**config.mk**
```make
export PLATFORM = asap7
export DESIGN_NAME = instruction_prefetch_queue
export DESIGN_NICKNAME = d
export VERILOG_FILES = /design/src/rtl/instruction_prefetch_queue.sv
export SDC_FILE = /design/constraint.sdc
export NUM_CORES = 1
export LEC_CHECK = 0
export BUFFER_PORTS_ARGS = -buffer_cell BUFx2_ASAP7_75t_R
export CORE_ASPECT_RATIO = 0.6
export CORE_MARGIN = 1
export CORE_UTILIZATION = 50
export CORNER = BC
export DETAILED_ROUTE_END_ITERATION = 16
export PLACE_DENSITY_LB_ADDON = 0.2
export SYNTH_ARGS = -nofsm -noshare
export SYNTH_HDL_FRONTEND = slang
export SYNTH_SLANG_ARGS = --single-unit
```
**constraint.sdc**
```tcl
# times in ps, capacitances in fF
create_clock -name clock -period 512 [get_ports clock]
set_input_delay 25.6 -clock clock [delete_from_list [all_inputs] [get_ports clock]]
set_output_delay 25.6 -clock clock [all_outputs]
set_load 10 [all_outputs]
```
**src/rtl/instruction_prefetch_queue.sv**
```systemverilog
// Instruction prefetch queue between fetch and decode.
// Holds fetched words with their PCs and presents the oldest entry to decode
// together with pre-sliced RV32 fields. A flush clears the queue in one cycle.
module instruction_prefetch_queue #(
  parameter int                   DEPTH    = 4,
  parameter int                   INSTR_W  = 32,
  parameter int                   PC_W     = 32,
  parameter logic [INSTR_W-1:0]   NOP_WORD = 32'h0000_0013
) (
  input  logic                       clock,
  input  logic                       reset,
  input  logic                       flush,
  input  logic                       in_valid,
  input  logic [INSTR_W-1:0]         in_instr,
  input  logic [PC_W-1:0]            in_pc,
  output logic                       in_ready,
  output logic                       out_valid,
  input  logic                       out_ready,
  output logic [INSTR_W-1:0]         out_instr,
  output logic [PC_W-1:0]            out_pc,
  output logic [6:0]                 opcode,
  output logic [4:0]                 rd,
  output logic [2:0]                 funct3,
  output logic [4:0]                 rs1,
  output logic [4:0]                 rs2,
  output logic [6:0]                 funct7,
  output logic [$clog2(DEPTH):0]     count
);

  localparam int AW = $clog2(DEPTH);
  localparam int CW = AW + 1;
  localparam logic [CW-1:0] FULL_COUNT = CW'(DEPTH);

  logic [INSTR_W-1:0] instr_mem [DEPTH];
  logic [PC_W-1:0]    pc_mem    [DEPTH];
  logic [AW-1:0]      wr_ptr;
  logic [AW-1:0]      rd_ptr;
  logic [CW-1:0]      count_q;
  logic               wr_en;
  logic               rd_en;

  assign in_ready  = (count_q != FULL_COUNT);
  assign out_valid = (count_q != '0);
  assign count     = count_q;

  // Flush wins over both sides of the handshake.
  assign wr_en = in_valid && in_ready && !flush;
  assign rd_en = out_valid && out_ready && !flush;

  // Storage is only written on accepted words; flush leaves it untouched.
  always_ff @(posedge clock or posedge reset) begin
    if (reset) begin
      for (int i = 0; i < DEPTH; i++) begin
        instr_mem[i] <= '0;
        pc_mem[i]    <= '0;
      end
    end else if (wr_en) begin
      instr_mem[wr_ptr] <= in_instr;
      pc_mem[wr_ptr]    <= in_pc;
    end
  end

  // Pointers wrap naturally at DEPTH; occupancy tracks writes minus reads.
  always_ff @(posedge clock or posedge reset) begin
    if (reset) begin
      wr_ptr  <= '0;
      rd_ptr  <= '0;
      count_q <= '0;
    end else if (flush) begin
      wr_ptr  <= '0;
      rd_ptr  <= '0;
      count_q <= '0;
    end else begin
      if (wr_en) wr_ptr <= wr_ptr + AW'(1);
      if (rd_en) rd_ptr <= rd_ptr + AW'(1);
      case ({wr_en, rd_en})
        2'b10:   count_q <= count_q + CW'(1);
        2'b01:   count_q <= count_q - CW'(1);
        default: count_q <= count_q;
      endcase
    end
  end

  // Head entry is masked when empty, since flushed storage may hold stale words.
  always_comb begin
    out_instr = NOP_WORD;
    out_pc    = '0;
    if (out_valid) begin
      out_instr = instr_mem[rd_ptr];
      out_pc    = pc_mem[rd_ptr];
    end
  end

  assign opcode = out_instr[6:0];
  assign rd     = out_instr[11:7];
  assign funct3 = out_instr[14:12];
  assign rs1    = out_instr[19:15];
  assign rs2    = out_instr[24:20];
  assign funct7 = out_instr[31:25];

endmodule

```
==> impl_metrics.csv, run 1 <==
group,metric,value,unit
critical_path,startpoint,"count[2]",
global_route,first_global_vias,14100,
yosys,synth_area,207,µm²
critical_path,path_buf_inv,3,
hold_path,hold_path_class,"in -> reg",
sta,max_freq,2.47,GHz
power_and_ir_drop,clkPwrFrac,20.6,%
routing,dr_total_vias,15900,
floorplan,die_h,17.8,µm
critical_path,crit_arrival,379,ps
yosys,synth_top_area_cell,"DFFASRHQNx1",
sta,skew,7.38,ps
power_and_ir_drop,max-vdd-ir-drop,3.55,mV
sta,rsz0062_at_grt,"false",
power_and_ir_drop,p_comb_share,37.2,%
routing,avgRoutedWirePerCell,2.29,µm
routing,viasPerCell,7.50,
finish,seqCellArea,99.7,µm²
power_and_ir_drop,intPower,1820,µW
sta,period_needed,404,ps
critical_path,slowest_delay,74,ps
yosys,synth_area_leaders,"DFFASRHQNx1, OA21x2, NAND2x1, OA211x2, AO21x1",
yosys,synth_most_common_cell,"OA21x2",
clock_network,cts_hold_buf,159,
finish,fin_nets,2038,
clock_network,clk_latency,65,ps
critical_path,crit_family,"buffers and inverters",
sta,finalCritPeriodShare,79.0,%
finish,drive_above_1_share,42.4,%
critical_path,critical_path.endpoint_type,"primary output",
placement,routabilityCongestion,0.551,
power_and_ir_drop,leakagePower,0.121,µW
sta,fin_ws,108,ps
yosys,synth_area_per_cell,0.138,µm²
yosys,synth_cells,1498,
floorplan,rows,58,
finish,finish.utilization,58.9,%
critical_path,crit_type,"reg -> out",
sta,hold_viol,2,
clock_network,cts_setup_buffers,0,
clock_network,cts_sinks,263,
clock_network,h-tree-depth,1,
outcome,status,"complete, but fails checks",
critical_path,slowest_stage,"INVx1",
finish,multiInputGateArea,85.6,µm²
outcome,violations,"hold timing",
finish,num_antenna_cells,0,
yosys,seq_area_frac_synth,48.1,%
run,cap_violations,0,
yosys,synth-main-ff-cell,"DFFASRHQNx1",
clock_network,clockRootBuffer,"BUFx8",
routing,ant_nets,0,
critical_path,cp_max_fo,35,
global_route,grt_overflow,0,
sta,timing.slew.headroom,15.3,%
power_and_ir_drop,p_per_area,11200,nW/µm²
routing,first_pass_iters,4,
clock_network,ctsResizeCount,0,
routing,drtIter0Drc,427,
global_route,grt_use_total,11.4,%
hold_path,hold_path.startpoint,"in_instr[13]",
floorplan,die-area,502,µm²
clock_network,cts_tree,"built",
critical_path,reg2reg_from,"count[2]",
placement,dp_hpwl,2780,µm
power_and_ir_drop,pwr-share-seq,42.1,%
floorplan,fp.dieW,28.3,µm
power_and_ir_drop,netSwitchingPower,892,µW
clock_network,clockBufferDepth,3,
global_route,grt_max_degree,132,
yosys,yosysTopAreaCellShare,48.1,%
routing,routed_wl,4860,µm
routing,drc,0,
sta,worst_slew_pin_slew,271,ps
power_and_ir_drop,netSwitchingFraction,32.9,%
sta,whs,-0.546,ps
floorplan,core_area,411,µm²
placement,dp_slack,196,ps
yosys,ys_warn_count,1,
sta,setup-violations-final,0,
yosys,synth_async_sr_flop_share,100,%
critical_path,cp-start-kind,"register",
floorplan,ioPinCount,170,
critical_path,required,486,ps
critical_path,path_cells,"AND3x1, INVx1, BUFx6f, OA21x2, BUFx2",
finish,synthToLayoutAreaGrowth,16.8,%
sta,slew_violations,0,
placement,io_buffers,169,
clock_network,clk_pin_slew,20,ps
finish,fillers,2323,
global_route,grt_pass1_wl,7570,µm
yosys,synth_cell_types,29,
yosys,ys_ff_latch,263,
sta,fin_setup_tns,0,ps
clock_network,numCtsBuffers,14,
floorplan,initial_core_util,50.4,%
yosys,synthTopCellsByCount,"OA21x2, DFFASRHQNx1, INVx1",
==> registers in the layout (all words and copies together) (netlist names) <==
| name | cells |
|---|---|
| count | 3 |
| rd_ptr | 2 |
| pc_mem | 128 |
| wr_ptr | 2 |
| instr_mem | 128 |
==> area by class of cell <==
| class | instances | area share [%] |
|---|---|---|
| tie cells | 263 | 4.75 |
| repair buffers | 349 | 10.8 |
| multi-input cells | 873 | 35.4 |
| flip-flops and latches | 263 | 41.2 |
| inverters | 205 | 3.78 |
| clock inverters | 3 | 0.0904 |
| clock buffers | 21 | 2.21 |
| well taps | 146 | 1.76 |
==> cell usage in the layout (no fill, tap or decap), drive strengths merged <==
| cell type | n |
|---|---|
| AND2 | 3 |
| OR3 | 76 |
| NOR2 | 3 |
| AOI21 | 2 |
| TIEHI | 263 |
| INV | 208 |
| AND3 | 7 |
| AO21 | 133 |
| BUF | 370 |
| XNOR2 | 1 |
| DFFASRHQN | 263 |
| XOR2 | 1 |
| AOI22 | 1 |
| OA33 | 1 |
| OA211 | 130 |
| OA21 | 318 |
| AO211 | 1 |
| NAND2 | 196 |
==> routing by layer <==
layer	up-vias	GRT usage [%]	routed length, µm
M6	0	0	0
M1	5621	-	-
M2	8930	29.7	1830
M3	1212	22.5	2310
M4	162	2.34	602
M5	0	1.73	117
M7	-	0	0
==> worst paths after layout <==
kind                             endpoint  cells past startpoint  slack [ps]
setup / recovery                out_pc[6]                      5         108
hold / removal              instr_mem[45]                      4        -0.5
setup reg to reg           instr_mem[116]                      6         211
hold reg to reg             instr_mem[20]                      2          49
max in group asynchronous     pc_mem[103]                      4         378
min in group asynchronous   instr_mem[41]                      3        -0.5
==> power by group through the flow <==
| stage | Clock [µW] | Combinational, µW | Sequential (µW) |
|---|---|---|---|
| 6_report | 560 | 1010 | 1140 |
| 5_1_grt | 584 | 1050 | 1150 |
| 4_1_cts | 567 | 1010 | 1140 |
| 3_5_place_dp | 0 | 973 | 1160 |
| 3_3_place_gp | 0 | 968 | 1160 |
| 2_1_floorplan | 0 | 870 | 1160 |
==> worst reg2reg max path, stage by stage, from the launching register on <==
cell and delay, ps:
DFFASRHQNx1 70, INVx6 16, AOI21x1 16, BUFx6f 28, NAND2x2 73, BUFx3 33
OA21x2 51
==> stage by stage <==
step / cell area [µm²] / cells / total power (µW) / hold WS [ps]
CTS: 242 / 2121 / 2720 / 0.0405
global placement: 225 / 1938 / 2130 / 46.1
floorplan: 219 / 1760 / 2030 / 30.5
global route: 242 / 2123 / 2790 / 0.0541
finish: 242 / 2123 / 2710 / -0.546
detailed placement: 225 / 1938 / 2130 / 45.9
==> cell families (layout without fill, tap and decap cells) <==
| kind of cell | after synthesis | after routing | synth area share (%) |
|---|---|---|---|
| xor+xnor | 2 | 2 | 0.155 |
| simple gates | 285 | 285 | 12.2 |
| other cells | 1 | 263 | 0.0211 |
| flops | 263 | 263 | 48.1 |
| compound gates | 586 | 586 | 29.0 |
| buf+inv | 361 | 578 | 10.6 |
(Power assumes the default switching activity.)
==> inputs of run 2 (changes only) <==
==> constraint.sdc (replaced) <==
# times in ps, capacitances in fF
create_clock -name clock -period 360 [get_ports clock]
set_input_delay 18 -clock clock [delete_from_list [all_inputs] [get_ports clock]]
set_output_delay 18 -clock clock [all_outputs]
set_load 10 [all_outputs]
==> run 2 against run 1 <==
The flow finishes with violations (slew limit, setup timing); worst hold slack improved by 3.3 ps; clock skew increased by 0.23 ps; global-route usage increased by 0.60 points; utilization increased by 2.1 points; cell count grew 5.4%; count of clock-buffer cells in the layout down 1; die area did not move; sequential share of layout area decreased by 1.4 points; critical path type unchanged; critical endpoint is now funct3[2]; largest cell class unchanged.
==> impl_metrics.csv, run 2 (same netlist as run 1, synthesis figures left out) <==
group,metric,value,unit
outcome,status,"complete, but fails checks",
outcome,violations,"slew limit, setup timing",
routing,wl_m2,1890,µm
clock_network,h-tree-depth,1,
sta,skew,7.60,ps
clock_network,cts_tree,"built",
routing,first_pass_iters,4,
hold_path,hold_path_class,"in -> reg",
global_route,grt_pass1_wl,7900,µm
power_and_ir_drop,max-vdd-ir-drop,5.57,mV
critical_path,r2r_setup_slack,98,ps
routing,drtIter0Drc,404,
sta,fin_ws,-12.8,ps
routing,viasPerCell,7.34,
finish,layout_common_cells,"BUFx2, OA21x2, DFFASRHQNx1, TIEHIx1, INVx1",
floorplan,core_area,411,µm²
finish,fin_nets,2153,
finish,synthToLayoutAreaGrowth,21.1,%
critical_path,cp_max_fo,129,
run,cap_violations,0,
hold_path,hold_end,"count[2]",
floorplan,initial_core_util,50.4,%
global_route,grt_use_total,12.0,%
critical_path,path_cells,"BUFx6f, OA211x2, OA21x2, BUFx2",
clock_network,clockRootBuffer,"BUFx8",
finish,drive_above_1_share,45.6,%
critical_path,reg2reg_from,"count[0]",
sta,hold_viol,0,
hold_path,hold_depth,5,
routing,drc,0,
clock_network,ctsResizeCount,0,
clock_network,clk_latency,65,ps
routing,routed_wl,5110,µm
floorplan,die-area,502,µm²
critical_path,slowest_delay,65,ps
critical_path,r2r_cells,6,
sta,max_freq,2.68,GHz
clock_network,numCtsBuffers,15,
routing,m4_length,647,µm
routing,wl_m3,2420,µm
finish,num_antenna_cells,0,
global_route,grt_overflow,0,
placement,placed_area,226,µm²
sta,worst_slew_pin_slew,367,ps
global_route,grt_max_degree,131,
critical_path,critical_path.endpoint_type,"primary output",
critical_path,crit_arrival,355,ps
power_and_ir_drop,p_per_area,15800,nW/µm²
critical_path,required,342,ps
placement,dp_slack,93.0,ps
floorplan,ioPinCount,170,
sta,whs,2.73,ps
sta,timing.slew.headroom,-14.7,%
global_route,first_global_vias,14800,
routing,avgRoutedWirePerCell,2.28,µm
sta,slew_violations,50,
clock_network,clockBufferDepth,3,
routing,ant_nets,0,
routing,dr_total_vias,16400,
sta,period_needed,373,ps
critical_path,crit_family,"compound AO/OA/AOI/OAI gates",
sta,rsz0062_at_grt,"false",
power_and_ir_drop,total_power,3970,µW
placement,routabilityCongestion,0.560,
critical_path,reg2reg_to,"pc_mem[105]",
sta,finalCritPeriodShare,104,%
clock_network,cts_sinks,263,
floorplan,rows,58,
floorplan,fp.dieW,28.3,µm
critical_path,cp-start-kind,"register",
placement,io_buffers,169,
power_and_ir_drop,leakagePower,0.128,µW
clock_network,clk_pin_slew,17,ps
critical_path,slowest_stage,"OA211x2",
critical_path,path_buf_inv,2,
critical_path,crit_type,"reg -> out",
finish,final_area,251,µm²
finish,final_common_cell,"BUFx2",
sta,setup-violations-final,23,
placement,dp_hpwl,2890,µm
floorplan,die_h,17.8,µm
hold_path,hold_path.startpoint,"in_valid",
[run 2: changes by cell type in the layout (fill, tap and decap cells not counted)]
| cell | before | now |
|---|---|---|
| BUFx3 | 10 | 19 |
| INVx5 | 1 | 2 |
| INVx13 | 0 | 1 |
| INVx3 | 4 | 3 |
| BUFx6f | 9 | 11 |
| BUFx2 | 332 | 434 |
| BUFx8 | 5 | 4 |
| BUFx12 | 2 | 3 |
[run 2: worst max-delay path by stage]
stage / end / slack (ps) / cells after the start / from
floorplan: count[0] / 96 / 1 / reset
global placement: out_instr[28] / 97 / 5 / count[2]
detailed placement: funct7[3] / 93 / 5 / count[2]
CTS: funct7[3] / 23 / 5 / count[2]
global route: out_instr[28] / 4 / 5 / count[2]
finish: funct3[2] / -13 / 4 / rd_ptr[0]
[run 2: cell type report]
class,instances,area [µm²]
fill,2219,160
sequential,263,99.7
multi-input combinational,873,85.6
timing repair buffer,463,34.8
tie,263,11.5
inverter,205,9.14
clock buffer,20,5.32
tap,146,4.26
clock inverter,4,0.467
[run 2: power breakdown]
part / total (µW) / internal, µW / switching, µW
combinational: 1520 / 762 / 758
sequential: 1630 / 1470 / 153
clock: 823 / 424 / 399
total: 3970 / 2660 / 1310
[run 2: per-stage QoR]
stage                     cells  TNS (ps)  utilization (%)
after global placement     1949         0             54.9
after CTS                  2237         0             61.0
final                      2237      -173             61.0
after detailed placement   1949         0             54.9
after global routing       2237         0             61.0
after floorplan            1760         0                -
[run 2: repair_timing]
action / in CTS / in global routing
setup buffers: 0 / 0
endpoints found under the hold margin: 288 / 0
hold buffers: 264 / 0
setup endpoints to repair: 0 / 0
[run 2: metal layers]
metal	global-route usage [%]	vias to the layer above	share of wire [%]
M6	0	0	0
M2	31.0	9105	37
M5	2.10	0	2.9
M7	0	-	0
M3	23.8	1313	47
M1	-	5850	-
M4	2.21	148	13
[run 2: worst reg2reg max path, stage by stage, from the launching register on]
cell         delay (ps)
DFFASRHQNx1          60
AND2x4               26
AOI21x1              22
BUFx6f               53
AO21x1               54
OA21x2               16
BUFx2                13
==> inputs of run 3 (changes only) <==
--- a/config.mk
+++ b/config.mk
@@ -12,6 +12,7 @@
 export CORNER = BC
 export DETAILED_ROUTE_END_ITERATION = 16
 export PLACE_DENSITY_LB_ADDON = 0.2
+export RECOVER_POWER = 50
 export SYNTH_ARGS = -nofsm -noshare
 export SYNTH_HDL_FRONTEND = slang
 export SYNTH_SLANG_ARGS = --single-unit
==> run 3 against run 2 <==
The run ends with capacitance limit, slew limit, setup timing unresolved; clock skew down 1.1 ps; die area unchanged; sequential share of layout area about the same; via count down 0.35%; register-to-register slack worse by 43 ps; global-route usage unchanged; sequential power about the same; first-iteration DRC count up 4.5%; cell area about the same; critical endpoint unchanged; largest cell class unchanged; largest power group unchanged.
==> impl_metrics.csv, run 3 (same netlist as run 1, synthesis figures left out) <==
group,metric,value,unit
outcome,status,"complete, but fails checks",
outcome,violations,"capacitance limit, slew limit, setup timing",
finish,fin_nets,2153,
floorplan,fp.dieW,28.3,µm
finish,finish.utilization,61.0,%
finish,drive_above_1_share,45.5,%
power_and_ir_drop,pwr-share-seq,41.0,%
power_and_ir_drop,intPower,2660,µW
power_and_ir_drop,p_comb_share,38.3,%
routing,routed_wl,5110,µm
critical_path,crit_family,"compound AO/OA/AOI/OAI gates",
finish,layout_common_cells,"BUFx2, OA21x2, DFFASRHQNx1, TIEHIx1, INVx1",
critical_path,required,342,ps
global_route,grt_max_degree,131,
placement,dp_hpwl,2890,µm
routing,drtIter0Drc,422,
sta,whs,2.63,ps
routing,avgRoutedWirePerCell,2.28,µm
floorplan,ioPinCount,170,
clock_network,cts_sinks,263,
floorplan,core_area,411,µm²
routing,first_pass_iters,4,
sta,hold_viol,0,
critical_path,cp_max_fo,129,
clock_network,clk_latency,64,ps
routing,viasPerCell,7.31,
clock_network,cts_tree,"built",
floorplan,rows,58,
finish,fillers,2225,
floorplan,die-area,502,µm²
routing,dr_total_vias,16400,
routing,wl_m2,1910,µm
sta,fin_setup_tns,-115,ps
critical_path,slowest_delay,65,ps
routing,drc,0,
clock_network,numCtsBuffers,15,
sta,skew,6.50,ps
global_route,first_global_vias,14800,
sta,max_freq,2.70,GHz
finish,synthToLayoutAreaGrowth,20.9,%
clock_network,clockBufferDepth,3,
sta,slew_violations,36,
finish,final_common_cell,"BUFx2",
critical_path,r2r_cells,6,
critical_path,cp-start-kind,"register",
sta,fin_ws,-10.2,ps
clock_network,clockRootBuffer,"BUFx8",
power_and_ir_drop,netSwitchingPower,1310,µW
floorplan,initial_core_util,50.4,%
global_route,grt_overflow,0,
floorplan,die_h,17.8,µm
critical_path,crit_arrival,352,ps
critical_path,path_cells,"BUFx6f, OA211x2, OA21x2, BUFx2",
sta,setup-violations-final,16,
placement,placed_area,226,µm²
sta,rsz0062_at_grt,"false",
power_and_ir_drop,leakagePower,0.128,µW
power_and_ir_drop,p_per_area,15800,nW/µm²
critical_path,crit_cells,4,
routing,ant_nets,0,
hold_path,hold_depth,5,
placement,io_buffers,169,
critical_path,crit_type,"reg -> out",
clock_network,cts_setup_buffers,0,
sta,finalCritPeriodShare,103,%
global_route,grt_pass1_wl,7900,µm
sta,timing.slew.headroom,-7.45,%
critical_path,slowest_stage,"OA211x2",
sta,worst_slew_pin_slew,344,ps
clock_network,h-tree-depth,1,
clock_network,clk_pin_slew,16,ps
power_and_ir_drop,total_power,3970,µW
power_and_ir_drop,clkPwrFrac,20.8,%
hold_path,hold_path_class,"in -> reg",
critical_path,path_buf_inv,2,
finish,num_antenna_cells,0,
finish,final_area,251,µm²
routing,wl_m3,2410,µm
run,cap_violations,1,
power_and_ir_drop,netSwitchingFraction,33.0,%
critical_path,critical_path.endpoint_type,"primary output",
global_route,grt_use_total,12.0,%
routing,m4_length,640,µm
placement,routabilityCongestion,0.560,
sta,period_needed,370,ps
power_and_ir_drop,max-vdd-ir-drop,5.60,mV
run 3: path summary, 6_finish.rpt:
check                                      to       from  slack (ps)
worst min register to register      pc_mem[8]  pc_mem[8]          49
worst min-delay path                 count[2]   in_valid           3
worst max-delay path                funct3[2]  rd_ptr[0]         -10
max in group asynchronous          pc_mem[96]      reset         143
worst max register to register    pc_mem[105]   count[0]          55
min in group asynchronous       instr_mem[11]      reset           3
run 3: per-layer routing:
layer  share of wire [%]  GRT usage [%]  vias to the layer above
M6                     0              0                        0
M5                   2.9           2.10                        0
M3                    47           23.8                     1289
M4                    13           2.21                      155
M1                     -              -                     5850
M2                    37           31.0                     9064
M7                     0              0                        -
run 3: tightest hold or removal path: stages:
cell	delay, ps
BUFx2	17
INVx2	11
OR3x1	14
AOI22x1	7
AND3x1	13
run 3: final cells by class:
| type | count | area (µm²) | share of cell area, % |
|---|---|---|---|
| inverters | 205 | 9.14 | 3.65 |
| clock inverters | 4 | 0.467 | 0.186 |
| well taps | 146 | 4.26 | 1.70 |
| clock buffers | 20 | 5.32 | 2.12 |
| flip-flops and latches | 263 | 99.7 | 39.8 |
| tie cells | 263 | 11.5 | 4.59 |
| multi-input cells | 873 | 85.5 | 34.1 |
| repair buffers | 463 | 34.6 | 13.8 |
run 3: power by group through the flow:
stage / registers, µW / clock network, µW / logic [µW]
after floorplan: 1650 / 0 / 1240
after global placement: 1650 / 0 / 1380
after detailed placement: 1650 / 0 / 1390
after CTS: 1630 / 830 / 1510
after global routing: 1640 / 859 / 1580
final: 1630 / 824 / 1520
run 3: through the flow:
step | setup WS, ps | instances
after floorplan | 95.7 | 1760
after global placement | 97.1 | 1949
after detailed placement | 93.0 | 1949
after CTS | 23.0 | 2237
after global routing | 3.99 | 2237
final | -10.2 | 2237
run 3: repair_timing:
| action | CTS | global route |
|---|---|---|
| hold buffers | 264 | 0 |
| endpoints found under the hold margin | 288 | 0 |
| resized for setup | 0 | 0 |
